### src/rtl/vr_alu_seq.sv
// Multi-cycle RV32I/RV64I ALU: single-cycle base ops, iterative shifter,
// radix-2 shift-add multiplier and restoring divider sharing one accumulator.
module vr_alu_seq #(
  parameter int XLEN       = 32,
  parameter int SHIFT_STEP = 1,
  parameter bit EN_M       = 1'b1
) (
  input  logic            i_clk,
  input  logic            i_rst,
  input  logic            i_valid,
  output logic            o_ready,
  input  logic            i_flush,
  input  logic [31:0]     i_instr,
  input  logic [XLEN-1:0] i_in1,
  input  logic [XLEN-1:0] i_in2,
  output logic            o_busy,
  output logic            o_done,
  output logic [XLEN-1:0] o_out,
  output logic            o_EQ,
  output logic            o_LT,
  output logic            o_LTU,
  output logic [XLEN-1:0] o_ALUadd
);
  localparam int SW = $clog2(XLEN);
  localparam int CW = SW + 1;
  localparam logic [XLEN-1:0] SMIN = {1'b1, {(XLEN-1){1'b0}}};

  typedef enum logic [2:0] {S_IDLE, S_SHIFT, S_MUL, S_DIV, S_FIX, S_DONE} state_t;

  state_t              state_q, state_d;
  logic [2*XLEN-1:0]   acc_q, acc_d;
  logic [XLEN-1:0]     opb_q, opb_d, out_q, out_d;
  logic [CW-1:0]       cnt_q, cnt_d;
  logic [2:0]          f3_q, f3_d;
  logic                sra_q, sra_d, neg_q, neg_d, rneg_q, rneg_d;

  // Flags and address adder look only at the live operands.
  logic [XLEN:0] diff;
  assign diff     = {1'b0, i_in1} - {1'b0, i_in2};
  assign o_ALUadd = i_in1 + i_in2;
  assign o_EQ     = (i_in1 == i_in2);
  assign o_LTU    = diff[XLEN];
  assign o_LT     = (i_in1[XLEN-1] != i_in2[XLEN-1]) ? i_in1[XLEN-1] : diff[XLEN];

  logic [2:0]      f3;
  logic [6:0]      f7;
  logic            is_m, sgn1, sgn2, s1n, s2n;
  logic [SW-1:0]   shamt;
  logic [XLEN-1:0] a_mag, b_mag, base_res;

  assign f3    = i_instr[14:12];
  assign f7    = i_instr[31:25];
  assign is_m  = EN_M && i_instr[5] && (f7 == 7'b0000001);
  assign sgn1  = is_m && (f3 inside {3'd0, 3'd1, 3'd2, 3'd4, 3'd6});
  assign sgn2  = is_m && (f3 inside {3'd0, 3'd1, 3'd4, 3'd6});
  assign s1n   = sgn1 & i_in1[XLEN-1];
  assign s2n   = sgn2 & i_in2[XLEN-1];
  assign a_mag = s1n ? -i_in1 : i_in1;
  assign b_mag = s2n ? -i_in2 : i_in2;
  assign shamt = i_instr[5] ? i_in2[SW-1:0] : i_instr[20 +: SW];

  always_comb begin
    base_res = '0;
    case (f3)
      3'd0: base_res = (f7[5] & i_instr[5]) ? diff[XLEN-1:0] : o_ALUadd;
      3'd2: base_res = {{(XLEN-1){1'b0}}, o_LT};
      3'd3: base_res = {{(XLEN-1){1'b0}}, o_LTU};
      3'd4: base_res = i_in1 ^ i_in2;
      3'd6: base_res = i_in1 | i_in2;
      3'd7: base_res = i_in1 & i_in2;
      default: base_res = '0;
    endcase
  end

  // Shifter step: min(remaining, SHIFT_STEP) bits per cycle.
  logic [CW-1:0]   amt;
  logic [XLEN-1:0] sh_lo, sh_res;
  assign amt    = (cnt_q > CW'(SHIFT_STEP)) ? CW'(SHIFT_STEP) : cnt_q;
  assign sh_lo  = acc_q[XLEN-1:0];
  assign sh_res = (f3_q == 3'd1) ? (sh_lo << amt) :
                  sra_q ? XLEN'($signed(sh_lo) >>> amt) : (sh_lo >> amt);

  // acc = {high partial product, multiplier} or {remainder, dividend/quotient}.
  logic [XLEN:0]     mul_sum, r_sh, r_sub;
  logic              ge;
  logic [2*XLEN-1:0] mul_next, div_next, prod_fix;
  logic [XLEN-1:0]   q_fix, r_fix, fix_res;
  assign mul_sum  = {1'b0, acc_q[2*XLEN-1:XLEN]} + (acc_q[0] ? {1'b0, opb_q} : {(XLEN+1){1'b0}});
  assign mul_next = {mul_sum, acc_q[XLEN-1:1]};
  assign r_sh     = {acc_q[2*XLEN-1:XLEN], acc_q[XLEN-1]};
  assign ge       = (r_sh >= {1'b0, opb_q});
  assign r_sub    = r_sh - {1'b0, opb_q};
  assign div_next = {(ge ? r_sub[XLEN-1:0] : r_sh[XLEN-1:0]), acc_q[XLEN-2:0], ge};
  assign prod_fix = neg_q ? -acc_q : acc_q;
  assign q_fix    = neg_q ? -acc_q[XLEN-1:0] : acc_q[XLEN-1:0];
  assign r_fix    = rneg_q ? -acc_q[2*XLEN-1:XLEN] : acc_q[2*XLEN-1:XLEN];
  assign fix_res  = !f3_q[2] ? ((f3_q[1:0] == 2'd0) ? prod_fix[XLEN-1:0] : prod_fix[2*XLEN-1:XLEN])
                             : (f3_q[1] ? r_fix : q_fix);

  assign o_ready = (state_q == S_IDLE) || (state_q == S_DONE);
  assign o_busy  = (state_q == S_SHIFT) || (state_q == S_MUL) || (state_q == S_DIV) || (state_q == S_FIX);
  assign o_done  = (state_q == S_DONE);
  assign o_out   = out_q;

  always_comb begin
    state_d = state_q;
    acc_d   = acc_q;
    opb_d   = opb_q;
    cnt_d   = cnt_q;
    f3_d    = f3_q;
    sra_d   = sra_q;
    neg_d   = neg_q;
    rneg_d  = rneg_q;
    out_d   = out_q;
    if (i_flush) begin
      state_d = S_IDLE;
    end else if (i_valid && o_ready) begin
      f3_d   = f3;
      sra_d  = f7[5];
      neg_d  = s1n ^ s2n;
      rneg_d = s1n;
      if (is_m && !f3[2]) begin
        state_d = S_MUL;
        acc_d   = {{XLEN{1'b0}}, b_mag};
        opb_d   = a_mag;
        cnt_d   = CW'(XLEN);
      end else if (is_m && (i_in2 == '0)) begin
        state_d = S_DONE;
        out_d   = f3[1] ? i_in1 : '1;
      end else if (is_m && sgn1 && (i_in1 == SMIN) && (i_in2 == '1)) begin
        state_d = S_DONE;
        out_d   = f3[1] ? '0 : i_in1;
      end else if (is_m) begin
        state_d = S_DIV;
        acc_d   = {{XLEN{1'b0}}, a_mag};
        opb_d   = b_mag;
        cnt_d   = CW'(XLEN);
      end else if ((f3 == 3'd1) || (f3 == 3'd5)) begin
        if (shamt == '0) begin
          state_d = S_DONE;
          out_d   = i_in1;
        end else begin
          state_d = S_SHIFT;
          acc_d   = {{XLEN{1'b0}}, i_in1};
          cnt_d   = CW'(shamt);
        end
      end else begin
        state_d = S_DONE;
        out_d   = base_res;
      end
    end else begin
      case (state_q)
        S_SHIFT: begin
          acc_d[XLEN-1:0] = sh_res;
          cnt_d = cnt_q - amt;
          if (cnt_q <= CW'(SHIFT_STEP)) begin
            state_d = S_DONE;
            out_d   = sh_res;
          end
        end
        S_MUL: begin
          acc_d = mul_next;
          cnt_d = cnt_q - 1'b1;
          if (cnt_q == CW'(1)) state_d = S_FIX;
        end
        S_DIV: begin
          acc_d = div_next;
          cnt_d = cnt_q - 1'b1;
          if (cnt_q == CW'(1)) state_d = S_FIX;
        end
        S_FIX: begin
          state_d = S_DONE;
          out_d   = fix_res;
        end
        S_DONE:  state_d = S_IDLE;
        default: state_d = S_IDLE;
      endcase
    end
  end

  always_ff @(posedge i_clk or posedge i_rst) begin
    if (i_rst) begin
      state_q <= S_IDLE;
      acc_q   <= '0;
      opb_q   <= '0;
      cnt_q   <= '0;
      f3_q    <= '0;
      sra_q   <= 1'b0;
      neg_q   <= 1'b0;
      rneg_q  <= 1'b0;
      out_q   <= '0;
    end else begin
      state_q <= state_d;
      acc_q   <= acc_d;
      opb_q   <= opb_d;
      cnt_q   <= cnt_d;
      f3_q    <= f3_d;
      sra_q   <= sra_d;
      neg_q   <= neg_d;
      rneg_q  <= rneg_d;
      out_q   <= out_d;
    end
  end

  // Opcode, rd and rs fields are decoded upstream.
  logic unused_instr;
  assign unused_instr = ^i_instr;
endmodule
### config.mk
export PLATFORM = ihp-sg13g2
export DESIGN_NAME = vr_alu_seq
export DESIGN_NICKNAME = d
export VERILOG_FILES = /design/src/rtl/vr_alu_seq.sv
export SDC_FILE = /design/constraint.sdc
export NUM_CORES = 1
export LEC_CHECK = 0
export BUFFER_PORTS_ARGS = -buffer_cell sg13g2_buf_2
export CORE_MARGIN = 20
export CORE_UTILIZATION = 45
export DETAILED_ROUTE_END_ITERATION = 8
export PLACE_DENSITY_LB_ADDON = 0.08
export RECOVER_POWER = 100
export SETUP_SLACK_MARGIN = 0.05
export SLEW_MARGIN = 40
export SYNTH_ARGS = -nofsm -noshare
export SYNTH_HDL_FRONTEND = slang
export SYNTH_SLANG_ARGS = --single-unit
### constraint.sdc
create_clock -name i_clk -period 4.95 [get_ports i_clk]
set_input_delay 0.99 -clock i_clk [delete_from_list [all_inputs] [get_ports i_clk]]
set_output_delay 0.99 -clock i_clk [all_outputs]
set_load 0.005 [all_outputs]
==> results.txt, run 1 <==
----------------------------------------------------
[Status]
  Result of the run ... finished with violations
  Violations in the final reports ... fanout limit

[Clocking]
  Clock Sinks ... 143
  Max Root-Sink Buffers ... 3
  Reg clk slew, reported paths ... 20 ps
  Clock root cell ... buf_16
  Hold-fix buffers at CTS ... 0
  Count of H-tree levels built during CTS ... 5
  Number of buffers created by CTS ... 49
  Clock latency on the worst-skew pair ... 300 ps
  CTS tree ... built

[Floorplan]
  Width of the chip ... 343 um
  Number of core rows ... 79
  IO Pins ... 170
  Effective utilization at floorplan ... 0.458
  Die Footprint ... 118000 sq um
  Total number of tap cells ... 0
  Height of the die ... 343 um
  Std-Cell Core Area ... 90400 sq um

[Routing]
  Vias ... 26700
  Post-route DRC violation count ... 0
  Wire length reported by the detailed router ... 123 mm
  Post-detailed-route count of antenna-violating nets ... 0
  Detailed-routing iteration count for the pre-antenna-repair pass ... 5
  Post-DR wirelength/cell ... 32.0 um
  First DRT Iteration DRCs ... 2164
  Routed via count divided by cell count ... 6.97

[Timing]
  Final Hold Viols ... 0
  Tcrit/Tclk final ... 0.953
  Setup TNS ... 0 ps
  Pins over their fanout limit ... 1
  Fin. max-slew vios ... 0
  Unrepaired setup endpoints after global routing ... false
  Headroom to the max-slew limit ... 0.791
  Min Tclk post-route ... 4720 ps
  Number of setup violations in the final report ... 0
  F_max ... 0.212 GHz
  Actual slew at the worst max-slew pin ... 524 ps
  Layout Skew ... 5.41 ps

[Placed design]
  Total half-perimeter wirelength after legalization and detailed placement ... 103 mm
  Port Buffers ... 153
  Weighted congestion reported at the end of routability-driven placement ... 0.537
  Cell area after placement ... 41900 sq um

[Global routing]
  Total gr overflow ... 0
  First-pass GRT wire length ... 183 mm
  Antenna violations before repair ... 0
  Number of global-route vias before repair ... 25500
  GRT Util Overall ... 0.132
  Pin count of the biggest net entering global routing ... 17

[Pwr]
  Relative contribution of sequential cells to total power ... 0.258
  Internal power ... 5.27 mW
  Switching component of the power ... 3.68 mW
  Power per unit of standard cell area ... 203 nW/um^2
  Static leakage ... 3040 nW
  Total Power Consumption ... 8.95 mW
  Clock power frac ... 0.220
  Combinational share of power ... 0.522
  Switching share of power ... 0.411
  Peak ir drop on the vdd network ... 10100 uV

[Finish]
  Core utilization of the finished layout ... 0.488
  Layout overhead on the synthesized area ... 6.60%
  Share of post-route cells with drive strength above 1 ... 0.0384
  Number of nets in the final layout ... 3918
  Number of antenna diodes ... 0
  Final std cell area, no fill ... 44100 sq um

[Logic synthesis]
  Leading cell type by number of instances after synthesis ... o21ai_1
  Number of storage elements in the synthesis netlist ... 143
  Post-synthesis net count ... 3788
  Gate count of the mapped netlist ... 3688
  List of most frequent post-synthesis cells ... o21ai_1, nand2_1, buf_1
  Mean instance size in the synthesized netlist ... 11.2 sq um
  Area share of the largest cell type after synthesis ... 0.169
  Cell types occupying the most area after synthesis ... dfrbpq_1, o21ai_1, xnor2_1
  Predominant post-synthesis flop cell ... dfrbpq_1
  Dominant cell type by area after synthesis ... dfrbpq_1
  Count of warnings emitted by yosys ... 1
  Combined area of all synthesized cells ... 41400 sq um
  Number of distinct library cells after synthesis ... 36
  Portion of the post-synthesis area used by sequential elements ... 0.169

[Min path]
  Class of the most critical hold timing path ... flop to flop
  Hold-critical path endpoint ... opb_q[5]$_DFFE_PP0P_
  Number of cells traversed by the worst hold path ... 2
  Origin of the worst min-delay path ... opb_q[5]$_DFFE_PP0P_

[Critical path]
  Reg2reg setup slack ... 1050 ps
  Cell depth of the worst flop-to-flop path ... 17
  Critical path fanouts, max ... 8
  RR Endpoint ... o_out[2]$_DFFE_PP0P_
  Worst EP arrival ... 3730 ps
  Type of element launching the critical path ... input pin
  Kind of capture point of the worst setup path ... output pin
  Crit Path Category ... input pin to output pin
  Beginning of the worst register-to-register path ... acc_q[1]$_DFFE_PP0P_
  Critical Path RT ... 3960 ps

[Job]
  # Max-Cap Violations ... 0

----------------------------------------------------
## power by group through the flow
stage / combinational (mW) / clock (mW) / sequential [mW]
after floorplan: 3.54 / 0 / 2.13
after global placement: 4.55 / 0 / 2.31
after detailed placement: 4.62 / 0 / 2.32
after CTS: 4.65 / 1.98 / 2.31
after global routing: 5.13 / 2.04 / 2.34
final: 4.67 / 1.97 / 2.31
## layer usage
layer   wire length, um  vias to the layer above  GRT usage  part of all wire
Metal1                -                    13000          -                 -
Metal2            57500                    12600      0.315              0.47
Metal3            56000                     1144      0.215              0.46
Metal4             9050                       15    0.00897             0.074
Metal5               53                        -          0           0.00043
## stage by stage
step           hold WS, ps  cells  setup slack, ps
5_1_grt                293   3831             40.3
4_1_cts                282   3828              262
6_report               279   3831              233
3_3_place_gp           274   3764              309
3_5_place_dp           277   3764              274
2_1_floorplan          270   3688              868
## logic make-up (layout without fill, tap and decap cells)
family	after synthesis	count (layout)	share of synthesized area
simple gates	1363	1363	0.280
compound gates	1093	1093	0.263
buf+inv	616	759	0.110
xor+xnor	329	329	0.115
mux	144	144	0.0631
flops	143	143	0.169
## sequential cells by signal, indices dropped and copies added, names as in the netlist
signal,cells
opb_q,32
o_out,32
rneg_q,1
cnt_q,6
state_q,3
neg_q,1
acc_q,64
f3_q,3
sra_q,1
## what timing repair did
| item | in CTS | in global routing |
|---|---|---|
| setup buffers | 0 | 3 |
| setup endpoints to repair | 0 | 1 |
| endpoints found under the hold margin | 0 | 0 |
| resized for setup | 0 | 1 |
## worst max-delay path: stages
cell and delay, ps:
buf_2 110, nand2b_1 130, a21oi_1 150, a22oi_1 100
buf_2 120, buf_1 80, a21oi_1 120, a21oi_2 110
or4_1 230, a221oi_1 280, nor3_1 170, a221oi_1 230
nor4_2 100, o21ai_1 200, nand2b_1 220, o21ai_1 100
inv_1 60, a21oi_1 80, a21oi_1 40, buf_2 100
## final cells by class
cell class / instances / area, sq um
multi-input cells: 2929 / 29800
clock inverters: 15 / 81.6
fillers: 5818 / 46300
repair buffers: 571 / 4310
inverters: 124 / 675
flip-flops and latches: 143 / 7010
clock buffers: 49 / 2220
## worst max path at each step
stage	from	endpoint
finish	i_in2[1]	o_LT
global route	i_in2[1]	o_LT
CTS	i_in2[1]	o_LT
detailed placement	i_in2[1]	o_LT
global placement	i_in2[3]	o_ALUadd[31]
floorplan	i_in1[13]	o_ALUadd[31]
## cells in the final DEF (no fill, tap or decap), drive strengths merged, types with 76 or more instances in the layout
cell type,synthesis,final
buf,492,620
xnor2,243,243
dfrbpq,143,143
a221oi,110,110
o21ai,512,512
a22oi,112,112
inv,124,139
a21oi,314,314
xor2,86,86
nor2,302,302
nand2,427,427
nand3,96,96
mux2,144,144
nand2b,76,76
nor2b,82,82
nor3,122,122
Note: power is estimated with default switching activity, not from simulation.
==> run 2: changes to the inputs <==
--- a/config.mk
+++ b/config.mk
@@ -6,6 +6,7 @@
 export NUM_CORES = 1
 export LEC_CHECK = 0
 export BUFFER_PORTS_ARGS = -buffer_cell sg13g2_buf_2
+export CORE_ASPECT_RATIO = 2
 export CORE_MARGIN = 20
 export CORE_UTILIZATION = 45
 export DETAILED_ROUTE_END_ITERATION = 8
==> results.txt, run 2 (synthesized netlist as in run 1, its figures left out) <==
----------------------------------------------------
[Status]
  Result of the run ... complete, no violations

[Critical path]
  Crit Path Category ... input pin to flop
  Reg2reg setup slack ... 650 ps (-400 ps)
  Crit path launch ... i_in1[3]
  Cell depth of the worst flop-to-flop path ... 17 (unchanged)
  Kind of capture point of the worst setup path ... flop
  Beginning of the worst register-to-register path ... acc_q[1]$_DFFE_PP0P_
  Type of element launching the critical path ... input pin
  Worst EP arrival ... 4970 ps (+1240 ps)
  RR Endpoint ... o_out[15]$_DFFE_PP0P_
  Critical Path RT ... 5100 ps (+1140 ps)
  Critical path fanouts, max ... 8 (unchanged)

[Min path]
  Origin of the worst min-delay path ... o_out[9]$_DFFE_PP0P_
  Number of cells traversed by the worst hold path ... 2 (unchanged)
  Class of the most critical hold timing path ... flop to flop
  Hold-critical path endpoint ... o_out[9]$_DFFE_PP0P_

[Timing]
  Pins over their fanout limit ... 0 (-1)
  Fin. max-slew vios ... 0 (unchanged)
  F_max ... 0.207 GHz (-2.2%)
  Unrepaired setup endpoints after global routing ... false
  Number of setup violations in the final report ... 0 (unchanged)
  Final Hold Viols ... 0 (unchanged)
  Actual slew at the worst max-slew pin ... 709 ps (+186 ps)
  Setup TNS ... 0 ps (unchanged)
  Headroom to the max-slew limit ... 0.717 (-0.0740)
  Layout Skew ... 9.26 ps (+3.85 ps)
  Min Tclk post-route ... 4820 ps (+105 ps)
  Tcrit/Tclk final ... 0.974 (+0.0212)

[Finish]
  Layout overhead on the synthesized area ... 6.19%
  Number of antenna diodes ... 0 (unchanged)
  Commonest non-fill, non-tap cells in the layout ... o21ai_1, buf_1, nand2_1
  Number of nets in the final layout ... 3935 (+0.43%)
  Fill count ... 5804 (-0.24%)
  Leading cell type in the layout, fill and taps excluded ... o21ai_1
  Core utilization of the finished layout ... 0.485 (-0.00289)
  Share of post-route cells with drive strength above 1 ... 0.0374 (-0.000969)
  Flip-flop count of the largest register after layout ... 64 (unchanged)
  Register ranked first by flip-flop count ... acc_q

[Routing]
  Detailed-routing iteration count for the pre-antenna-repair pass ... 5 (unchanged)
  First DRT Iteration DRCs ... 2458 (+14%)
  Post-route DRC violation count ... 0 (unchanged)
  Post-detailed-route count of antenna-violating nets ... 0 (unchanged)
  Wire length reported by the detailed router ... 129 mm (+5.5%)
  Routed via count divided by cell count ... 7.22 (+3.6%)
  Post-DR wirelength/cell ... 33.6 um (+5.0%)
  Vias ... 27800 (+4.1%)

[Clocking]
  Hold-fix buffers at CTS ... 0 (unchanged)
  Count of H-tree levels built during CTS ... 5 (unchanged)
  Post-CTS sizing ... 0 (unchanged)
  Max Root-Sink Buffers ... 3 (unchanged)
  Clock Sinks ... 143 (unchanged)
  Reg clk slew, reported paths ... 20 ps (about the same)
  Number of buffers created by CTS ... 41 (-16%)
  Clock root cell ... buf_16
  CTS tree ... built
  Clock latency on the worst-skew pair ... 270 ps (-30 ps)

[Global routing]
  Antenna violations before repair ... 0 (unchanged)
  Pin count of the biggest net entering global routing ... 9 (-8)
  GRT Util Overall ... 0.139 (+0.00663)
  First-pass GRT wire length ... 190 mm (+4.0%)
  Total gr overflow ... 0 (unchanged)
  Number of global-route vias before repair ... 25600 (+0.39%)

[Job]
  # Max-Cap Violations ... 0 (unchanged)

[Floorplan]
  Std-Cell Core Area ... 90600 sq um (+0.21%)
  Total number of tap cells ... 0 (unchanged)
  Die Footprint ... 119000 sq um (+1.2%)
  Number of core rows ... 112 (+42%)
  Effective utilization at floorplan ... 0.457 (-0.000943)
  Width of the chip ... 254 um (-26%)
  IO Pins ... 170 (unchanged)
  Height of the die ... 469 um (+37%)

[Placed design]
  Port Buffers ... 153 (unchanged)
  Weighted congestion reported at the end of routability-driven placement ... 0.540 (+0.58%)
  Total half-perimeter wirelength after legalization and detailed placement ... 109 mm (+6.2%)

[Pwr]
  Total Power Consumption ... 8.82 mW (-1.4%)
  Static leakage ... 3070 nW (+0.84%)
  Peak ir drop on the vdd network ... 6330 uV (-37%)
  Power per unit of standard cell area ... 201 nW/um^2 (-1.0%)

----------------------------------------------------
==> run 2: cell count changes in the layout (fill, tap and decap cells not counted), sizes merged <==
cell | before | now
buf | 620 | 637
inv | 139 | 141
==> run 2: layout make-up <==
type	instances	area, sq um	area share
Clock inverter	17	92.5	0.00211
Inverter	124	675	0.0154
Sequential cell	143	7010	0.159
Multi-Input combinational cell	2929	29800	0.678
Timing Repair Buffer	596	4500	0.102
Clock buffer	41	1860	0.0423
==> run 2: what timing repair did <==
item | 4_1_cts | 5_1_grt
setup buffers | 2 | 2
hold endpoints to repair | 0 | 0
pin swaps | 1 | 1
gates cloned | 0 | 0
setup endpoints to repair | 1 | 1
==> run 2: power by group <==
| group | internal [mW] | switching [mW] |
|---|---|---|
| logic | 1.80 | 3.00 |
| clock network | 1.21 | 0.509 |
| registers | 2.05 | 0.257 |
==> run 2: how the worst max path moves through the flow <==
stage	to	slack, ps	depth (start not counted)
floorplan	o_ALUadd[31]	870	19
global placement	o_ALUadd[31]	10	17
detailed placement	o_ALUadd[31]	-10	17
CTS	o_ALUadd[31]	280	18
global route	o_LT	60	19
finish	o_out[15]$_DFFE_PP0P_	130	17
==> run 2: critical path, cell delays in order <==
cell	delay, ps
buf_1	60
buf_1	160
or4_1	290
nor4_1	360
nand4_1	370
or4_1	310
or2_1	180
nor4_1	240
nand2_1	230
or3_1	320
and2_1	130
o21ai_1	150
nand3_1	230
buf_2	210
nor4_1	480
buf_1	190
a21o_1	80
==> run 2: stage by stage <==
step	area, sq um	hold slack, ps	instances	setup WS (ps)
6_report	43900	282	3850	128
4_1_cts	44100	284	3848	279
3_3_place_gp	42100	275	3788	10.2
5_1_grt	43900	303	3850	60.9
3_5_place_dp	42100	277	3788	-14.2
2_1_floorplan	41400	270	3688	868
==> run 2: metal layers <==
metal	share of wire	track usage	up-vias	wire, um
Metal5	0.00036	0	-	46
Metal1	-	-	13000	-
Metal2	0.51	0.381	13000	66300
Metal4	0.13	0.0285	16	17100
Metal3	0.35	0.171	1712	45900
==> run 3: changes to the inputs <==
--- a/config.mk
+++ b/config.mk
@@ -5,7 +5,8 @@
 export SDC_FILE = /design/constraint.sdc
 export NUM_CORES = 1
 export LEC_CHECK = 0
-export BUFFER_PORTS_ARGS = -buffer_cell sg13g2_buf_2
+export ABC_AREA = 1
+export BUFFER_PORTS_ARGS = -buffer_cell sg13g2_buf_4
 export CORE_ASPECT_RATIO = 2
 export CORE_MARGIN = 20
 export CORE_UTILIZATION = 45
==> results.txt, run 3 <==
----------------------------------------------------
[Placed design]
  Number of placed instances, taps included ... 3759 (-0.77%)
  Port Buffers ... 153 (unchanged)
  Worst slack at placement ... -106 ps (-91.3 ps)
  Weighted congestion reported at the end of routability-driven placement ... 0.535 (-0.94%)
  Total half-perimeter wirelength after legalization and detailed placement ... 101 mm (-7.4%)

[Timing]
  Min Tclk post-route ... 5000 ps (+177 ps)
  Pins over their fanout limit ... 1 (+1)
  Unrepaired setup endpoints after global routing ... true
  Tcrit/Tclk final ... 1.01 (+0.0358)
  Minimum setup slack in the final design ... -49.5 ps (-177 ps)
  Actual slew at the worst max-slew pin ... 584 ps (-126 ps)
  Fin Hold WS ... 284 ps (+2.16 ps)
  Headroom to the max-slew limit ... 0.767 (+0.0501)
  Fin. max-slew vios ... 0 (unchanged)
  Number of setup violations in the final report ... 2 (+2)
  Setup TNS ... -61.2 ps (-61.2 ps)
  F_max ... 0.200 GHz (-3.5%)
  Final Hold Viols ... 0 (unchanged)
  Layout Skew ... 8.90 ps (-0.362 ps)

[Global routing]
  Total gr overflow ... 0 (unchanged)
  Antenna violations before repair ... 0 (unchanged)
  GRT Util Overall ... 0.136 (-0.00261)
  First-pass GRT wire length ... 175 mm (-7.6%)
  Pin count of the biggest net entering global routing ... 17 (+8)
  Number of global-route vias before repair ... 24100 (-6.0%)

[Critical path]
  Type of element launching the critical path ... input pin
  Crit path launch ... i_in2[0]
  Crit Path Category ... input pin to output pin
  Critical Path RT ... 3960 ps (-1140 ps)
  Kind of capture point of the worst setup path ... output pin
  Dominant cell type by count on the critical path ... buf_1
  RR Endpoint ... o_out[22]$_DFFE_PP0P_
  Beginning of the worst register-to-register path ... acc_q[2]$_DFFE_PP0P_
  Cell depth of the worst flop-to-flop path ... 36 (+19)
  Critical path fanouts, max ... 2 (-6)
  Reg2reg setup slack ... 630 ps (-20 ps)
  Crit path largest cell delay ... 110 ps (-370 ps)
  Endpoint of the worst setup timing path ... o_ALUadd[8]
  Library cell contributing the largest single delay on the critical path ... nand3_1
  Worst EP arrival ... 4010 ps (-960 ps)

[Clocking]
  Count of H-tree levels built during CTS ... 5 (unchanged)
  Max Root-Sink Buffers ... 3 (unchanged)
  Clock Sinks ... 143 (unchanged)
  Clock latency on the worst-skew pair ... 300 ps (+30 ps)
  Reg clk slew, reported paths ... 20 ps (about the same)
  Hold-fix buffers at CTS ... 0 (unchanged)
  Number of buffers created by CTS ... 49 (+20%)
  CTS tree ... built
  Clock root cell ... buf_16

[Floorplan]
  Effective utilization at floorplan ... 0.455 (-0.00138)
  Die Footprint ... 113000 sq um (-5.1%)
  Number of core rows ... 109 (-2.7%)
  Std-Cell Core Area ... 85600 sq um (-5.5%)
  Height of the die ... 456 um (-2.7%)
  Total number of tap cells ... 0 (unchanged)
  Width of the chip ... 248 um (-2.5%)
  IO Pins ... 170 (unchanged)

[Finish]
  Multi-input gate area ... 25200 sq um (-16%)
  Flip-flop count of the largest register after layout ... 64 (unchanged)
  Fill count ... 5508 (-5.1%)
  Number of antenna diodes ... 0 (unchanged)
  Register ranked first by flip-flop count ... acc_q
  Number of nets in the final layout ... 3998 (+1.6%)
  Layout overhead on the synthesized area ... 9.90%
  Sequential Area ... 7010 sq um (unchanged)
  Leading cell type in the layout, fill and taps excluded ... nand2_1
  Post-route non-filler standard cell count ... 3911 (+1.6%)
  Commonest non-fill, non-tap cells in the layout ... nand2_1, o21ai_1, buf_1
  Share of post-route cells with drive strength above 1 ... 0.119 (+0.0817)

[Pwr]
  Peak ir drop on the vdd network ... 9380 uV (+48%)
  Static leakage ... 2850 nW (-7.1%)
  Power per unit of standard cell area ... 210 nW/um^2 (+4.7%)
  Total Power Consumption ... 9.01 mW (+2.1%)

[Routing]
  Post-DR wirelength/cell ... 30.8 um (-8.4%)
  Wire length reported by the detailed router ... 120 mm (-7.0%)
  Detailed-routing iteration count for the pre-antenna-repair pass ... 5 (unchanged)
  Post-detailed-route count of antenna-violating nets ... 0 (unchanged)
  Routed via count divided by cell count ... 6.78 (-6.1%)
  Post-route DRC violation count ... 0 (unchanged)
  Vias ... 26500 (-4.6%)
  First DRT Iteration DRCs ... 2479 (+0.85%)

[Logic synthesis]
  Leading cell type by number of instances after synthesis ... nand2_1
  Number of storage elements in the synthesis netlist ... 143 (unchanged)
  List of most frequent post-synthesis cells ... nand2_1, o21ai_1, a21oi_1
  Number of distinct library cells after synthesis ... 37 (+2.8%)
  Mean instance size in the synthesized netlist ... 10.9 sq um (-3.1%)
  Cell types occupying the most area after synthesis ... dfrbpq_1, nand2_1, o21ai_1
  Dominant cell type by area after synthesis ... dfrbpq_1
  Area share of the largest cell type after synthesis ... 0.180 (+0.0104)
  Count of warnings emitted by yosys ... 1 (unchanged)
  Gate count of the mapped netlist ... 3584 (-2.8%)
  Portion of the post-synthesis area used by sequential elements ... 0.180 (+0.0104)
  Predominant post-synthesis flop cell ... dfrbpq_1
  Combined area of all synthesized cells ... 39000 sq um (-5.8%)
  Post-synthesis net count ... 3684 (-2.7%)

[Status]
  Violations in the final reports ... fanout limit, setup timing
  Result of the run ... finished with violations

[Min path]
  Class of the most critical hold timing path ... flop to flop

[Job]
  # Max-Cap Violations ... 0 (unchanged)

----------------------------------------------------
==> run 3: changes by cell type in the layout (fill, tap and decap cells not counted), moves of 74 or more <==
cell and delta:
nand3_1 +151, nand2_1 +134, a21oi_1 +78, xnor2_1 -109
o21ai_1 -101, inv_1 +176, nand2_2 +96, mux2_1 -134
buf_1 -98, xor2_1 -74, buf_4 +113
==> run 3: worst max-delay path, delay by kind of cell <==
family                 cells  cell delay [ps]
AO/OA/AOI/OAI              3              230
buffers and inverters     31             2250
AND/OR/NAND/NOR            8              560
==> run 3: through the flow <==
stage	area (sq um)	util
global route	42800	0.500
finish	42800	0.500
CTS	42200	0.492
detailed placement	39700	0.463
floorplan	39000	-
global placement	39700	0.463
==> run 3: kinds of logic after synthesis <==
| family | count (synthesis) | synth area share |
|---|---|---|
| xor gates and xnor gates | 146 | 0.0544 |
| AOI/OAI and AO/OA | 1005 | 0.251 |
| and+or+nand+nor | 1561 | 0.333 |
| DFF | 143 | 0.180 |
| muxes | 10 | 0.00465 |
| buffers and inverters | 719 | 0.178 |
==> run 3: how the worst min path moves through the flow <==
| stage | startpoint | to | slack [ps] | cells after the start |
|---|---|---|---|---|
| after floorplan | o_out[27]$_DFFE_PP0P_ | o_out[27]$_DFFE_PP0P_ | 270 | 2 |
| after global placement | o_out[29]$_DFFE_PP0P_ | o_out[29]$_DFFE_PP0P_ | 290 | 2 |
| after detailed placement | o_out[17]$_DFFE_PP0P_ | o_out[17]$_DFFE_PP0P_ | 290 | 2 |
| after CTS | o_out[17]$_DFFE_PP0P_ | o_out[17]$_DFFE_PP0P_ | 300 | 2 |
| after global routing | o_out[29]$_DFFE_PP0P_ | o_out[29]$_DFFE_PP0P_ | 300 | 2 |
| final | o_out[17]$_DFFE_PP0P_ | o_out[17]$_DFFE_PP0P_ | 280 | 2 |
==> run 3: final cells by class <==
cell class	instances	share of cell area
flip-flops and latches	143	0.164
clock buffers	49	0.0519
inverters	381	0.0572
repair buffers	601	0.138
clock inverters	15	0.00191
multi-input cells	2722	0.587
==> run 3: what timing repair did <==
| action | in CTS | in global routing |
|---|---|---|
| setup endpoints to repair | 6 | 12 |
| setup buffers | 22 | 66 |
| pin swaps | 2 | 14 |
| gates resized for setup | 7 | 36 |
| hold endpoints to repair | 0 | 0 |
==> run 3: metal layers <==
layer   routed length (um)  track usage  up-vias  share of wire
Metal3               42500        0.168     1669           0.35
Metal4               17000       0.0272       21           0.14
Metal5                  85            0        -        0.00071
Metal1                   -            -    12600              -
Metal2               60700        0.374    12300           0.50
==> run 3: report_power, final <==
group	total [mW]	switching [mW]	internal, mW
Sequential	2.46	0.343	2.12
Combinational	4.55	2.90	1.65
Clock	2.00	0.554	1.44
Total	9.01	3.80	5.21
